$ cat config.mk
export PLATFORM = asap7
export DESIGN_NAME = button_ctrl
export DESIGN_NICKNAME = d
export VERILOG_FILES = /design/src/rtl/button_ctrl.sv
export SDC_FILE = /design/constraint.sdc
export NUM_CORES = 1
export LEC_CHECK = 0
export BUFFER_PORTS_ARGS = -buffer_cell BUFx2_ASAP7_75t_R
export CAP_MARGIN = 10
export CORE_ASPECT_RATIO = 0.9
export CORE_UTILIZATION = 45
export CORNER = BC
export CTS_CLUSTER_SIZE = 14
export DETAILED_ROUTE_END_ITERATION = 12
export GPL_TIMING_DRIVEN = 1
export PLACE_DENSITY = 0.67
export SLEW_MARGIN = 20
export SYNTH_ARGS = -nofsm -noshare
export SYNTH_HDL_FRONTEND = slang
export SYNTH_SLANG_ARGS = --single-unit
$ cat constraint.sdc
# times in ps, capacitances in fF
create_clock -name clk_25M -period 350 [get_ports clk_25M]
set_clock_uncertainty 10 [all_clocks]
set_input_delay 17.5 -clock clk_25M [delete_from_list [all_inputs] [get_ports clk_25M]]
set_output_delay 17.5 -clock clk_25M [all_outputs]
set_load 5 [all_outputs]
$ cat src/rtl/button_ctrl.sv
// Push-button front end: two-flop synchroniser, debounce on a shared sample tick,
// press/auto-repeat event generation and lowest-index-first event serialisation.
module button_ctrl #(
    parameter int NUM_BTN      = 4,
    parameter int TICK_MAX     = 249_999,
    parameter int HOLD_TICKS   = 50,
    parameter int REPEAT_TICKS = 10
) (
    input  logic               clk_25M,
    input  logic               reset,
    input  logic [NUM_BTN-1:0] btn_in,
    output logic [NUM_BTN-1:0] btn_state,
    output logic               evt_valid,
    output logic [2:0]         evt_id,
    output logic               evt_repeat,
    output logic               tick
);

    localparam int TW = (TICK_MAX > 0) ? $clog2(TICK_MAX + 1) : 1;
    localparam int HW = $clog2(HOLD_TICKS + 1);
    localparam logic [TW-1:0] TICK_LAST   = TW'(TICK_MAX);
    localparam logic [HW-1:0] HOLD_PRE    = HW'(HOLD_TICKS - 1);
    localparam logic [HW-1:0] HOLD_RELOAD = HW'(HOLD_TICKS - REPEAT_TICKS);

    logic [TW-1:0]      tick_cnt_q, tick_cnt_d;
    logic               tick_q, tick_d;
    logic [NUM_BTN-1:0] sync1_q, sync2_q;
    logic [NUM_BTN-1:0] samp_q, samp_d;
    logic [NUM_BTN-1:0] state_q, state_d;
    logic [HW-1:0]      hold_cnt_q [NUM_BTN];
    logic [HW-1:0]      hold_cnt_d [NUM_BTN];
    logic [NUM_BTN-1:0] pend_q, pend_d;
    logic [NUM_BTN-1:0] rep_q, rep_d;
    logic [NUM_BTN-1:0] pend_set, pend_clr;
    logic               evt_valid_q, evt_valid_d;
    logic [2:0]         evt_id_q, evt_id_d;
    logic               evt_rep_q, evt_rep_d;
    logic               arb_found;

    // tick_q is registered so it is high exactly while the counter holds TICK_MAX
    always_comb begin
        tick_cnt_d = (tick_cnt_q == TICK_LAST) ? '0 : tick_cnt_q + TW'(1);
        tick_d     = (tick_cnt_d == TICK_LAST);
    end

    always_comb begin
        samp_d     = samp_q;
        state_d    = state_q;
        hold_cnt_d = hold_cnt_q;
        rep_d      = rep_q;
        pend_set   = '0;
        if (tick_q) begin
            for (int i = 0; i < NUM_BTN; i++) begin
                samp_d[i] = sync2_q[i];
                if (samp_q[i] == sync2_q[i] && sync2_q[i] != state_q[i]) begin
                    state_d[i]    = sync2_q[i];
                    hold_cnt_d[i] = '0;
                    if (sync2_q[i]) begin
                        pend_set[i] = 1'b1;
                        rep_d[i]    = 1'b0;
                    end
                end else if (state_q[i]) begin
                    if (hold_cnt_q[i] == HOLD_PRE) begin
                        pend_set[i]   = 1'b1;
                        rep_d[i]      = 1'b1;
                        hold_cnt_d[i] = HOLD_RELOAD;
                    end else begin
                        hold_cnt_d[i] = hold_cnt_q[i] + HW'(1);
                    end
                end
            end
        end
    end

    always_comb begin
        pend_clr    = '0;
        arb_found   = 1'b0;
        evt_valid_d = 1'b0;
        evt_id_d    = evt_id_q;
        evt_rep_d   = evt_rep_q;
        for (int i = 0; i < NUM_BTN; i++) begin
            if (!arb_found && pend_q[i]) begin
                arb_found   = 1'b1;
                evt_valid_d = 1'b1;
                evt_id_d    = 3'(i);
                evt_rep_d   = rep_q[i];
                pend_clr[i] = 1'b1;
            end
        end
        // a new set wins over a same-edge grant of the same bit
        pend_d = (pend_q & ~pend_clr) | pend_set;
    end

    always_ff @(posedge clk_25M or posedge reset) begin
        if (reset) begin
            tick_cnt_q  <= '0;
            tick_q      <= 1'b0;
            sync1_q     <= '0;
            sync2_q     <= '0;
            samp_q      <= '0;
            state_q     <= '0;
            pend_q      <= '0;
            rep_q       <= '0;
            evt_valid_q <= 1'b0;
            evt_id_q    <= '0;
            evt_rep_q   <= 1'b0;
            for (int i = 0; i < NUM_BTN; i++) hold_cnt_q[i] <= '0;
        end else begin
            tick_cnt_q  <= tick_cnt_d;
            tick_q      <= tick_d;
            sync1_q     <= btn_in;
            sync2_q     <= sync1_q;
            samp_q      <= samp_d;
            state_q     <= state_d;
            pend_q      <= pend_d;
            rep_q       <= rep_d;
            evt_valid_q <= evt_valid_d;
            evt_id_q    <= evt_id_d;
            evt_rep_q   <= evt_rep_d;
            hold_cnt_q  <= hold_cnt_d;
        end
    end

    assign btn_state  = state_q;
    assign evt_valid  = evt_valid_q;
    assign evt_id     = evt_id_q;
    assign evt_repeat = evt_rep_q;
    assign tick       = tick_q;

endmodule

$ cat asap7_excerpts/config.mk
# Excerpt of asap7/config.mk
# A value set with ?= is a default, which the design's own settings replace.
export DONT_USE_CELLS          = *x1p*_ASAP7* *xp*_ASAP7*
export DONT_USE_CELLS          += SDF* ICG*
export IO_PLACER_H             ?= M4
export IO_PLACER_V             ?= M5
export PLACE_DENSITY ?= 0.60
export MIN_ROUTING_LAYER       ?= M2
export MIN_CLK_ROUTING_LAYER   ?= M4
export MAX_ROUTING_LAYER       ?= M7
$ cat asap7_excerpts/tech.lef
# Excerpt of asap7/lef/asap7_tech_1x_201209.lef
LAYER M1
  TYPE ROUTING ;
  DIRECTION VERTICAL ;
  PITCH 0.036 ;
  WIDTH 0.018 ;
END M1
LAYER M2
  TYPE ROUTING ;
  DIRECTION HORIZONTAL ;
  WIDTH 0.018 ;
  PITCH 0.045 0.036 ;
END M2
LAYER M3
  TYPE ROUTING ;
  DIRECTION VERTICAL ;
  PITCH 0.036 ;
  WIDTH 0.018 ;
END M3
LAYER M4
  TYPE ROUTING ;
  DIRECTION HORIZONTAL ;
  PITCH 0.048 ;
  WIDTH 0.024 ;
END M4
LAYER M5
  TYPE ROUTING ;
  DIRECTION VERTICAL ;
  PITCH 0.048 ;
  WIDTH 0.024 ;
END M5
LAYER M6
  TYPE ROUTING ;
  DIRECTION HORIZONTAL ;
  PITCH 0.064 ;
  WIDTH 0.032 ;
END M6
LAYER M7
  TYPE ROUTING ;
  DIRECTION VERTICAL ;
  PITCH 0.064 ;
  WIDTH 0.032 ;
  TYPE ROUTING ;
  DIRECTION VERTICAL ;
END M7
# Excerpt of asap7/lef/asap7sc7p5t_28_R_1x_220121a.lef
SITE asap7sc7p5t
  CLASS CORE ;
  SIZE 0.054 BY 0.270 ;
END asap7sc7p5t
$ cat asap7_excerpts/setRC.tcl
# Excerpt of asap7/setRC.tcl
# kohm/um and fF/um, for estimates until the routed wires are extracted.
set_layer_rc -layer M2 -resistance 4.62311E-02 -capacitance 1.84542E-01
set_layer_rc -layer M3 -resistance 3.63251E-02 -capacitance 1.53955E-01
set_layer_rc -layer M4 -resistance 2.03083E-02 -capacitance 1.89434E-01
set_layer_rc -layer M5 -resistance 1.93005E-02 -capacitance 1.71593E-01
set_layer_rc -layer M6 -resistance 1.18619E-02 -capacitance 1.76146E-01
set_layer_rc -layer M7 -resistance 1.25311E-02 -capacitance 1.47030E-01
set_wire_rc -signal -resistance 3.23151E-02 -capacitance 1.73323E-01
set_wire_rc -clock -resistance 5.13971E-02 -capacitance 1.44549E-01
$ cat asap7_excerpts/cells.lib
/* Excerpt of the cell library that the flow read, with its values unchanged. Cells: for some kinds
   of gate, the type with the most total area after synthesis of the first run. It also covers part
   of the worst setup path after layout of the first run. Delay tables are given for some arcs of
   that path. The other tables are samples, cut to their first index points. Units and nominal
   conditions, the same in each file, are given once. Other cells, attributes and tables are
   omitted. */
/* asap7/lib/NLDM/asap7sc7p5t_AO_RVT_FF_nldm_211120.lib.gz */
library (asap7sc7p5t_AO_RVT_FF_nldm_211120) {
  delay_model : table_lookup;
  capacitive_load_unit (1,ff);
  leakage_power_unit : "1pW";
  time_unit : "1ps";
  voltage_unit : "1V";
  nom_temperature : 0;
  nom_voltage : 0.77;
  operating_conditions (PVT_0P77V_0C) {
    process : 1;
    temperature : 0;
    voltage : 0.77;
  }
  power_lut_template (power_template_7x7_x1) {
    variable_1 : input_transition_time;
    variable_2 : total_output_net_capacitance;
  }
  cell (AOI21x1_ASAP7_75t_R) {
    area : 0.11664;
    leakage_power () {
      value : 80.7926;
    }
    pin (Y) {
      direction : output;
      function : "(!A1 * !B) + (!A2 * !B)";
      internal_power () {
        related_pin : "B";
        when : "(!A1 * !A2)";
        rise_power (power_template_7x7_x1) {
          index_1 ("5, 10");
          index_2 ("0.36, 0.72");
          values ( \
            "0.3248, 0.329582", \
            "0.319334, 0.321987" \
          );
        }
      }
    }
    pin (A1) {
      direction : input;
      capacitance : 1.23979;
    }
    pin (A2) {
      direction : input;
      capacitance : 1.08977;
    }
    pin (B) {
      direction : input;
      capacitance : 1.24162;
    }
  }
}
/* asap7/lib/NLDM/asap7sc7p5t_INVBUF_RVT_FF_nldm_220122.lib.gz */
library (asap7sc7p5t_INVBUF_RVT_FF_nldm_211120) {
  lu_table_template (delay_template_7x7_x1) {
    variable_1 : input_net_transition;
    variable_2 : total_output_net_capacitance;
  }
  cell (BUFx2_ASAP7_75t_R) {
    area : 0.0729;
    pin (Y) {
      direction : output;
      function : "A";
      timing () {
        related_pin : "A";
        timing_sense : positive_unate;
        timing_type : combinational;
        cell_rise (delay_template_7x7_x1) {
          index_1 ("5, 10, 20, 40, 80, 160, 320");
          index_2 ("1.44, 2.88, 5.76, 11.52, 23.04, 46.08, 92.16");
          values ( \
            "12.833, 15.1458, 19.2469, 27.0069, 42.2618, 72.6543, 133.354", \
            "14.375, 16.6819, 20.7855, 28.5441, 43.7948, 74.1835, 134.892", \
            "17.1077, 19.4002, 23.4934, 31.2509, 46.5124, 76.8973, 137.61", \
            "20.8177, 23.184, 27.2907, 35.1222, 50.3904, 80.7705, 141.482", \
            "25.6039, 28.1015, 32.3042, 40.0777, 55.4388, 85.8452, 146.558", \
            "31.6728, 34.398, 38.8072, 46.5747, 61.8341, 92.0182, 152.527", \
            "38.4882, 41.6179, 46.4592, 54.3858, 69.8277, 100.137, 160.306" \
          );
        }
      }
    }
    pin (A) {
      direction : input;
      capacitance : 0.577042;
    }
  }
}
/* asap7/lib/NLDM/asap7sc7p5t_OA_RVT_FF_nldm_211120.lib.gz */
library (asap7sc7p5t_OA_RVT_FF_nldm_211120) {
  cell (OA21x2_ASAP7_75t_R) {
    area : 0.10206;
    leakage_power () {
      value : 118.393;
    }
    pin (Y) {
      direction : output;
      function : "(A1 * B) + (A2 * B)";
    }
    pin (A1) {
      direction : input;
      capacitance : 0.618357;
    }
    pin (A2) {
      direction : input;
      capacitance : 0.64849;
    }
    pin (B) {
      direction : input;
      capacitance : 0.636321;
    }
  }
}
/* asap7/lib/NLDM/asap7sc7p5t_SIMPLE_RVT_FF_nldm_211120.lib.gz */
library (asap7sc7p5t_SIMPLE_RVT_FF_nldm_250407) {
  cell (NAND2x1_ASAP7_75t_R) {
    area : 0.08748;
    cell_leakage_power : 73.0228;
    leakage_power () {
      value : 73.0228;
    }
    pin (Y) {
      direction : output;
      function : "(!A) + (!B)";
    }
    pin (A) {
      direction : input;
      capacitance : 1.07898;
    }
    pin (B) {
      direction : input;
      capacitance : 1.08055;
    }
  }
  cell (OR3x1_ASAP7_75t_R) {
    area : 0.08748;
    cell_leakage_power : 72.8067;
    leakage_power () {
      value : 72.8067;
    }
    pin (Y) {
      direction : output;
      function : "(A) + (B) + (C)";
    }
    pin (A) {
      direction : input;
      capacitance : 0.653695;
    }
    pin (B) {
      direction : input;
      capacitance : 0.613187;
    }
    pin (C) {
      direction : input;
      capacitance : 0.646268;
    }
  }
}
/* asap7/lib/NLDM/asap7sc7p5t_SEQ_RVT_FF_nldm_220123.lib */
library (asap7sc7p5t_SEQ_RVT_FF_nldm_220123) {
  lu_table_template (delay_template_7x7) {
    variable_1 : input_net_transition;
    variable_2 : total_output_net_capacitance;
  }
  power_lut_template (passive_power_template_7x1) {
    variable_1 : input_transition_time;
  }
  cell (DFFASRHQNx1_ASAP7_75t_R) {
    area : 0.37908;
    leakage_power () {
      value : 190.671;
    }
    pin (QN) {
      direction : output;
      function : "IQN";
      timing () {
        related_pin : "CLK";
        timing_sense : non_unate;
        timing_type : rising_edge;
        cell_fall (delay_template_7x7) {
          index_1 ("5, 10, 20, 40, 80, 160, 320");
          index_2 ("0.72, 1.44, 2.88, 5.76, 11.52, 23.04, 46.08");
          values ( \
            "36.5224, 40.4407, 46.7566, 56.3899, 71.9257, 99.6584, 153.253", \
            "38.0546, 41.9779, 48.2945, 57.9249, 73.4601, 101.169, 154.744", \
            "40.8568, 44.7739, 51.0991, 60.73, 76.2625, 103.966, 157.508", \
            "45.0069, 48.9207, 55.2367, 64.8754, 80.4174, 108.155, 161.747", \
            "50.5199, 54.4289, 60.7485, 70.3828, 85.9414, 113.695, 167.257", \
            "57.7569, 61.6462, 67.9493, 77.5765, 93.1119, 120.851, 174.49", \
            "66.8251, 70.6945, 76.9778, 86.5942, 102.135, 129.85, 183.41" \
          );
        }
      }
    }
    pin (CLK) {
      direction : input;
      capacitance : 0.503152;
      internal_power () {
        when : "(!D * !RESETN * !SETN * !QN)";
        rise_power (passive_power_template_7x1) {
          index_1 ("5, 10, 20");
          values ( \
            "0.3345, 0.32966, 0.324972" \
          );
        }
      }
    }
    pin (D) {
      direction : input;
      capacitance : 0.623429;
    }
    pin (RESETN) {
      direction : input;
      capacitance : 0.802909;
    }
    pin (SETN) {
      direction : input;
      capacitance : 1.16446;
    }
    ff (IQN,IQNN) {
      clear : "!SETN";
      clocked_on : "CLK";
      next_state : "!D";
      preset : "!RESETN";
    }
  }
}
## The excerpt's cells in the synthesized netlist of the first run

Instances and area:

| library cell | count | total area (um^2) |
|---|---|---|
| DFFASRHQNx1 | 71 | 26.915 |
| AOI21x1 | 19 | 2.216 |
| OA21x2 | 20 | 2.041 |
| NAND2x1 | 21 | 1.837 |
| OR3x1 | 20 | 1.750 |
| BUFx2 | 8 | 0.583 |
| other types (29) | 176 | 17.321 |
| all cells | 335 | 52.663 |

## Slew, load and delay along the final worst setup path of the first run

Extracted parasitics: loads include the wires, and delays are computed at the effective capacitance, not at the whole load.

| launch | value |
|---|---|
| path kind | flip-flop to output port |
| launch clock arrival | 45.4 ps |

Arcs:

| library cell | pins | edge in and out | wire delay to the input (ps) | input slew (ps) | load (fF) | arc delay (ps) | output arrival (ps) |
|---|---|---|---|---|---|---|---|
| DFFASRHQNx1 | CLK -> QN | rise -> fall | 0.0 | 15.8 | 16.00 | 84.1 | 129.5 |
| INVx1 | A -> Y | fall -> rise | 2.6 | 94.5 | 9.23 | 55.1 | 187.2 |
| BUFx2 | A -> Y | rise -> rise | 0.4 | 77.2 | 5.10 | 30.7 | 218.4 |

| end of the path | value |
|---|---|
| data arrival time | 218.9 ps |
| data required time | 322.5 ps |
| path slack | 103.6 ps |

==> metrics.txt, run 1 <==
leakage power figure 0.02753 uW; status completed; setup bufs post-CTS 0; HPWL reported at the end of detailed placement 575.8 um; fraction of the mapped netlist area in compound gates 18.74%; floorplan die width 13.40 um; Initial Utilization 46.49%; library cells used by synthesis 35; # fillers 564; clock net sink count 71; post-CTS sizing 0; area occupied by registers 26.91 um^2; period utilisation layout 70.39%; r2r worst-path depth 5; maximum number of pins on one net before global-route repair 72; Worst Tran Pin Value 246.4 ps; number of warnings reported in the yosys synthesis log 1; sum of overflow across all layers after global routing 0; wire length after detailed routing 810 um; die span in y 12.26 um; sw frac 27.37%; Simple-Gate Fraction of Synth Area 21.43%; antenna diode count 0; count of endpoints failing setup in the final report 0; async set or reset register ratio after synthesis 100.0%; final cell count without fillers 516; area of the placeable core 113.3 um^2; Synth top cells by count 71 x DFFASRHQNx1, 35 x INVx1, 21 x NAND2x1, 20 x OA21x2, 20 x OR3x1; final routed wire length divided by cell count 1.570 um; Finished Core Util 54.23%; initial DRC count 88; max-slew violations 0; Hold Worst Slack 6.416 ps; area added between synthesis and finish 16.67%; mean number of vias per cell 6.442; xor and xnor fraction of the mapped netlist area 4.264%; kind of end point of the critical path output pin; post-synthesis cell type with the largest combined area DFFASRHQNx1; register clock-pin slew on the reported worst setup and hold paths 16 ps; final sum of negative setup slack 0 ps; total placed instance area 58.28 um^2; combined area of all synthesized cells 52.66 um^2; cell at the slowest stage of the critical path DFFASRHQNx1; type of the tightest min-delay check in2async; fraction of post-synthesis cell area in the top cell type by area 51.11%; adder and majority gate portion of the synthesized area 0%; number of global-route vias before repair 3,132; Placed Cells 485; count of pins on the block boundary 16; deepest clock path buffer count 2; overall via count from detail_route 3,324; CP top delay family buffers and inverters; combinational family with the most area after synthesis simple AND/OR/NAND/NOR gates; top-count cell post-synth DFFASRHQNx1; die area 164.4 um^2; number of search-and-repair iterations in the first detailed-routing pass 3; TritonCTS Buffers 9; largest incremental delay on the critical path 84 ps; Gate Count Post-Synth 335; worst endpoint required time 323 ps; H-tree levels 3; fraction of power consumed by combinational cells 4.6%; area of all placed cells without fillers 61.44 um^2; start-to-end type of the worst setup path reg2out; Clock Latency Late Sink 46 ps; clock tree from TritonCTS built; number of storage elements in the synthesis netlist 71; number of nets in the layout 444; number of hold violations in the final report 0; power share of the clock group 54.7%; Max-Cap Viols 0; number of buffer cells added on primary ports 14; arrival time of data at the critical path endpoint 219 ps; RD Place Congestion 0.5103; maximum fanout encountered on the critical timing path 20; proportion of synthesized chip area in sequential cells 51.11%; share of cells above drive strength 1 26.24%; Post-synth top flop DFFASRHQNx1; footprint of the multi-input gates 23.40 um^2; largest vdd supply drop 2.990 mV; total global routing track utilization 6.482%; cell-by-cell trace of the critical path INVx1 > BUFx2; Switch Pwr 121.6 uW; kind of launch point of the worst setup path flop; count of hold buffers inserted by post-cts repair 16; clock root buffer BUFx4; # rows 37; power share of the sequential group 40.7%; post-route minimum period 246.4 ps; average size of a mapped cell 0.1572 um^2; tightest slew margin relative to the limit 23.00%; dominant cells by area after synthesis DFFASRHQNx1 51%, AOI21x1 4.2%, OA21x2 3.9%, NAND2x1 3.5%, OR3x1 3.3%; setup repair after global routing missed its margin no; WP buf/inv 2; Worst path depth 2; Power Density 7233 mW/mm^2; internal power of the cells 322.7 uW; DR DRC count 0; global-route wire length before repair 1390 um; fmax 4059 MHz; DRT antenna net count 0
-- flip-flops by register name, summed over array words and instances (netlist names) --
signal,count
pend_q,4
evt_repeat,1
sync2_q,4
sync1_q,4
tick,1
samp_q,4
hold_cnt_q,24
rep_q,4
evt_id,2
btn_state,4
evt_valid,1
tick_cnt_q,18
-- stage by stage --
stage	power [uW]	setup slack (ps)
global route	460.1	91.41
CTS	447.9	99.63
detailed placement	202.3	109.9
finish	444.4	103.6
global placement	202.2	112.9
floorplan	199.8	119.5
-- cell type report --
| type | instances | area share, % |
|---|---|---|
| clock inverter | 1 | 0.1424 |
| sequential | 71 | 43.81 |
| clock buffer | 14 | 3.109 |
| timing repair buffer | 31 | 3.702 |
| inverter | 35 | 2.515 |
| tap | 74 | 3.512 |
| tie | 72 | 5.126 |
| multi-input combinational | 218 | 38.09 |
-- routing by layer --
layer	global-route usage [%]	wire length [um]
M5	1.639	12
M3	13.31	420
M4	2.391	54
M6	0	0
M2	14.41	323
M7	0	0
-- final timing paths --
| path | slack, ps | from | to |
|---|---|---|---|
| max | 104 | tick | tick |
| min | 6 | reset | sync1_q[1] |
| max reg2reg | 106 | tick_cnt_q[0] | tick |
| min reg2reg | 21 | sync1_q[2] | sync2_q[2] |
| max in group asynchronous | 266 | reset | hold_cnt_q[17] |
| min in group clk_25M | 7 | btn_in[3] | sync1_q[3] |
-- kinds of logic after synthesis --
logic type	count (synthesis)
xor+xnor	14
flops	71
buf+inv	44
simple gates	121
other cells	2
compound gates	83
-- power groups by stage --
stage          logic (uW)  clock network (uW)  registers (uW)
2_1_floorplan        14.2                   0             186
3_3_place_gp         16.4                   0             186
3_5_place_dp         16.5                   0             186
4_1_cts              20.3                 247             181
5_1_grt              22.2                 257             181
6_report             20.6                 243             181
-- layout by cell type, fill, tap and decap left out, drive strengths merged --
| master | count |
|---|---|
| OR5 | 7 |
| NAND3 | 1 |
| TIEHI | 71 |
| NAND2 | 21 |
| NOR3 | 1 |
| AND5 | 2 |
| NOR2 | 13 |
| DFFASRHQN | 71 |
| AOI221 | 1 |
| AND3 | 15 |
| AO31 | 4 |
| OAI22 | 7 |
| AO22 | 1 |
| XOR2 | 10 |
| AOI211 | 1 |
| AND2 | 9 |
| AOI21 | 19 |
| AO221 | 2 |
| OA21 | 20 |
| AND4 | 2 |
| OR2 | 16 |
| OR4 | 14 |
| XNOR2 | 4 |
| AO21 | 15 |
| OA211 | 1 |
| OR3 | 20 |
| OA22 | 1 |
| TIELO | 1 |
| BUF | 45 |
| INV | 36 |
| OAI21 | 11 |
No activity file was read; power rests on OpenSTA's default activity.
==> run 2, diff against run 1 <==
==> constraint.sdc (replaced) <==
# times in ps, capacitances in fF
create_clock -name clk_25M -period 250 [get_ports clk_25M]
set_clock_uncertainty 10 [all_clocks]
set_input_delay 12.5 -clock clk_25M [delete_from_list [all_inputs] [get_ports clk_25M]]
set_output_delay 12.5 -clock clk_25M [all_outputs]
set_load 5 [all_outputs]
==> metrics.txt, run 2 (same netlist as run 1, synthesis figures left out) <==
status completed; number of buffer cells added on primary ports 14; sum of overflow across all layers after global routing 0; number of global-route vias before repair 3,150; wire length after detailed routing 845 um; clock root buffer BUFx4; final routed wire length divided by cell count 1.571 um; power share of the clock group 57.4%; worst endpoint required time 273 ps; register name with the most flops hold_cnt_q; number of hold violations in the final report 0; post-route minimum period 231.5 ps; fraction of power consumed by combinational cells 5.0%; share of cells above drive strength 1 29.74%; DR DRC count 0; internal power of the cells 496.8 uW; max-slew violations 0; final cell count without fillers 538; Finished Core Util 56.09%; kind of launch point of the worst setup path flop; # fillers 597; total M4 wirelength after detailed routing 48 um; post-place setup slack 22.88 ps; overall via count from detail_route 3,461; power share of the sequential group 37.6%; number of nets in the layout 465; die span in y 12.26 um; routed wire length on M3 425 um; Clock Latency Late Sink 47 ps; antenna diode count 0; start-to-end type of the worst setup path reg2reg; H-tree levels 3; top library cells by usage in the layout, fill and taps aside 71 x DFFASRHQNx1, 71 x TIEHIx1, 38 x BUFx2; flip-flop count of the largest register after layout 24; maximum number of pins on one net before global-route repair 45; Worst Tran Pin Value 84.61 ps; area added between synthesis and finish 20.65%; Regs by FF count hold_cnt_q x24, tick_cnt_q x18; footprint of the multi-input gates 23.40 um^2; die area 164.4 um^2; initial DRC count 110; global-route wire length before repair 1419 um; DRT antenna net count 0; type of the tightest min-delay check in2async; clock net sink count 71; Initial Utilization 46.49%; count of endpoints failing setup in the final report 0; area of the placeable core 113.3 um^2; RD Place Congestion 0.5156; # rows 37; mean number of vias per cell 6.433; post-CTS sizing 0; floorplan die width 13.40 um; setup repair after global routing missed its margin no; HPWL reported at the end of detailed placement 614.8 um; total global routing track utilization 6.691%; TritonCTS Buffers 9; area occupied by registers 26.91 um^2; setup ws final 18.47 ps; Placed Cells 498; Switch Pwr 173.9 uW; maximum fanout encountered on the critical timing path 7; leakage power figure 0.02996 uW; M2 Routed Length 351 um; post-layout power 670.8 uW; arrival time of data at the critical path endpoint 255 ps; Power Density 10,560 mW/mm^2; clock tree from TritonCTS built; final sum of negative setup slack 0 ps; number of search-and-repair iterations in the first detailed-routing pass 3; fmax 4319 MHz; deepest clock path buffer count 2; tightest slew margin relative to the limit 73.56%; register clock-pin slew on the reported worst setup and hold paths 17 ps; kind of end point of the critical path flop; largest vdd supply drop 2.847 mV; count of pins on the block boundary 16; Max-Cap Viols 0; period utilisation layout 92.61%; sw frac 25.93%
-- run 2: cell types whose count changed in the layout (fill, tap and decap cells not counted) --
cell | previous run | this run
BUFx3 | 1 | 13
BUFx12 | 2 | 3
BUFx8 | 3 | 4
INVx4 | 1 | 0
BUFx2 | 30 | 38
BUFx6f | 0 | 1
-- run 2: final cells by class --
| class | instances | share of cell area (%) |
|---|---|---|
| inverters | 35 | 2.432 |
| clock buffers | 16 | 3.648 |
| tie cells | 72 | 4.956 |
| multi-input cells | 218 | 36.83 |
| repair buffers | 52 | 6.379 |
| flip-flops and latches | 71 | 42.36 |
| well taps | 74 | 3.396 |
-- run 2: path summary, 6_finish.rpt --
check	startpoint	endpoint	slack (ps)	depth (start not counted)
setup reg to reg	tick_cnt_q[3]	tick	18	5
min in group clk_25M	btn_in[2]	sync1_q[2]	13	6
hold reg to reg	sync1_q[3]	sync2_q[3]	21	1
setup / recovery	tick_cnt_q[3]	tick	18	5
max in group asynchronous	reset	hold_cnt_q[5]	187	6
hold / removal	reset	hold_cnt_q[7]	8	6
-- run 2: stage by stage --
stage	cell area (um^2)	hold WS, ps
floorplan	55.72	-7.472
global placement	59.47	3.529
detailed placement	59.47	3.614
CTS	63.47	0.2635
global route	63.54	8.924
finish	63.54	7.591
-- run 2: routing by layer --
layer	global-route usage, %	part of all wire, %
M7	0	0
M6	0	0
M3	13.18	50
M5	2.253	2.4
M2	15.42	42
M4	2.074	5.7
-- run 2: repair_timing --
action / CTS / global route
hold buffers: 23 / 1
setup buffers: 0 / 0
hold endpoints to repair: 31 / 7
-- run 2: worst max-delay path: stages (launching register included) --
cell and delay (ps):
DFFASRHQNx1 51, OR4x1 44, OR4x2 43, OAI21x1 13
AND5x1 31, AND4x2 26
-- run 2: power groups by stage --
stage	Clock, uW	Sequential [uW]	Combinational, uW
2_1_floorplan	0	260	19.9
3_3_place_gp	0	259	24.9
3_5_place_dp	0	259	25.0
4_1_cts	389	252	32.7
5_1_grt	405	252	35.8
6_report	385	252	33.4
==> run 3, diff against run 2 <==
--- a/config.mk
+++ b/config.mk
@@ -7,13 +7,15 @@
 export LEC_CHECK = 0
 export BUFFER_PORTS_ARGS = -buffer_cell BUFx2_ASAP7_75t_R
 export CAP_MARGIN = 10
+export CELL_PAD_IN_SITES_DETAIL_PLACEMENT = 0
+export CELL_PAD_IN_SITES_GLOBAL_PLACEMENT = 1
 export CORE_ASPECT_RATIO = 0.9
 export CORE_UTILIZATION = 45
 export CORNER = BC
 export CTS_CLUSTER_SIZE = 14
 export DETAILED_ROUTE_END_ITERATION = 12
 export GPL_TIMING_DRIVEN = 1
-export PLACE_DENSITY = 0.67
+export PLACE_DENSITY = 0.77
 export SLEW_MARGIN = 20
 export SYNTH_ARGS = -nofsm -noshare
 export SYNTH_HDL_FRONTEND = slang
==> constraint.sdc (replaced) <==
# times in ps, capacitances in fF
create_clock -name clk_25M -period 250 [get_ports clk_25M]
set_clock_uncertainty 10 [all_clocks]
set_input_delay 37.5 -clock clk_25M [delete_from_list [all_inputs] [get_ports clk_25M]]
set_output_delay 37.5 -clock clk_25M [all_outputs]
set_load 5 [all_outputs]
==> metrics.txt, run 3 (same netlist as run 1, synthesis figures left out) <==
status completed; initial DRC count 74; count of pins on the block boundary 16; r2r worst-path depth 5; die area 164.4 um^2; cell-by-cell trace of the critical path INVx1 > BUFx2; number of search-and-repair iterations in the first detailed-routing pass 3; final sum of negative setup slack 0 ps; area of the placeable core 113.3 um^2; setup repair after global routing missed its margin no; area added between synthesis and finish 18.60%; wire length after detailed routing 839 um; flip-flop count of the largest register after layout 24; register name with the most flops hold_cnt_q; number of nets in the layout 453; largest vdd supply drop 2.544 mV; share of cells above drive strength 1 27.88%; type of the tightest min-delay check in2async; count of hold buffers inserted by post-cts repair 9; start-to-end type of the worst setup path reg2out; kind of end point of the critical path output pin; Clock Latency Late Sink 47 ps; # rows 37; post-CTS sizing 0; global-route wire length before repair 1450 um; final cell count without fillers 526; kind of launch point of the worst setup path flop; maximum fanout encountered on the critical timing path 14; # fillers 593; mean number of vias per cell 6.536; maximum number of pins on one net before global-route repair 35; Initial Utilization 46.49%; HPWL reported at the end of detailed placement 625 um; Worst Tran Pin Value 120.9 ps; Max-Cap Viols 0; largest incremental delay on the critical path 73 ps; Regs by FF count hold_cnt_q x24, tick_cnt_q x18; tightest slew margin relative to the limit 62.22%; post-route minimum period 238.6 ps; arrival time of data at the critical path endpoint 191 ps; RD Place Congestion 0.5031; number of hold violations in the final report 0; antenna diode count 0; number of global-route vias before repair 3,208; top library cells by usage in the layout, fill and taps aside 71 x DFFASRHQNx1, 71 x TIEHIx1, 34 x INVx1; DRT antenna net count 0; Power Density 10,130 mW/mm^2; TritonCTS Buffers 9; cell at the slowest stage of the critical path DFFASRHQNx1; worst endpoint required time 203 ps; period utilisation layout 95.45%; setup bufs post-CTS 0; total global routing track utilization 6.797%; sum of overflow across all layers after global routing 0; critical path launch point tick; Hold Worst Slack 5.052 ps; M2 Routed Length 358 um; clock tree from TritonCTS built; fmax 4191 MHz; routed wire length on M3 412 um; final routed wire length divided by cell count 1.595 um; deepest clock path buffer count 2; max-slew violations 0; floorplan die width 13.40 um; DR DRC count 0; leakage power figure 0.02912 uW; overall via count from detail_route 3,438; H-tree levels 3; register clock-pin slew on the reported worst setup and hold paths 16 ps; Finished Core Util 55.14%; die span in y 12.26 um; number of buffer cells added on primary ports 14; count of endpoints failing setup in the final report 0; startpoint of the worst register-to-register path tick_cnt_q[3]; Placed Cells 498; total M4 wirelength after detailed routing 49 um; clock net sink count 71; clock root buffer BUFx4
==> run 3: cell count changes in the layout (fill, tap and decap cells not counted) <==
cell | before | now
BUFx2 | 38 | 27
BUFx12 | 3 | 2
BUFx3 | 13 | 12
BUFx6f | 1 | 2
BUFx8 | 4 | 3
INVx3 | 0 | 1
==> run 3: per-stage QoR <==
| stage | instance area (um^2) | total power [uW] | setup slack, ps |
|---|---|---|---|
| 2_1_floorplan | 55.72 | 279.7 | 19.55 |
| 3_3_place_gp | 59.53 | 285.3 | 24.20 |
| 3_5_place_dp | 59.53 | 285.5 | 22.41 |
| 4_1_cts | 62.24 | 636.8 | 6.953 |
| 5_1_grt | 62.46 | 653.1 | 0.3455 |
| 6_report | 62.46 | 632.5 | 11.37 |
==> run 3: path summary, 6_finish.rpt <==
kind,to,slack [ps]
worst max-delay path,tick,11
worst min-delay path,sync2_q[1],5
worst max register to register,tick,16
worst min register to register,sync2_q[0],20
max in group asynchronous,tick_cnt_q[9],170
min in group clk_25M,sync1_q[2],13
==> run 3: final cells by class <==
class | count | area (um^2) | share of cell area [%]
sequential | 71 | 26.91 | 43.09
clock inverter | 1 | 0.07290 | 0.1167
multi-input combinational | 218 | 23.40 | 37.46
timing repair buffer | 40 | 3.237 | 5.182
tap | 74 | 2.158 | 3.455
tie | 72 | 3.149 | 5.042
inverter | 35 | 1.545 | 2.474
clock buffer | 15 | 1.983 | 3.175
==> run 3: worst max-delay path: cells and delay by family, from the launching register on <==
| family | cells | cell delay [ps] |
|---|---|---|
| flops | 1 | 73 |
| buf+inv | 2 | 69 |
==> run 3: power by group <==
group	internal, uW	switching, uW
Clock	200	150
Sequential	250	2.25
Combinational	7.28	23.1
==> run 3: per-layer routing <==
metal,GRT usage (%),vias up,part of all wire [%]
M7,0,-,0
M6,0,0,0
M5,2.381,0,2.3
M4,1.952,19,5.8
M3,13.14,129,49
M2,16.02,1976,43
M1,-,1314,-
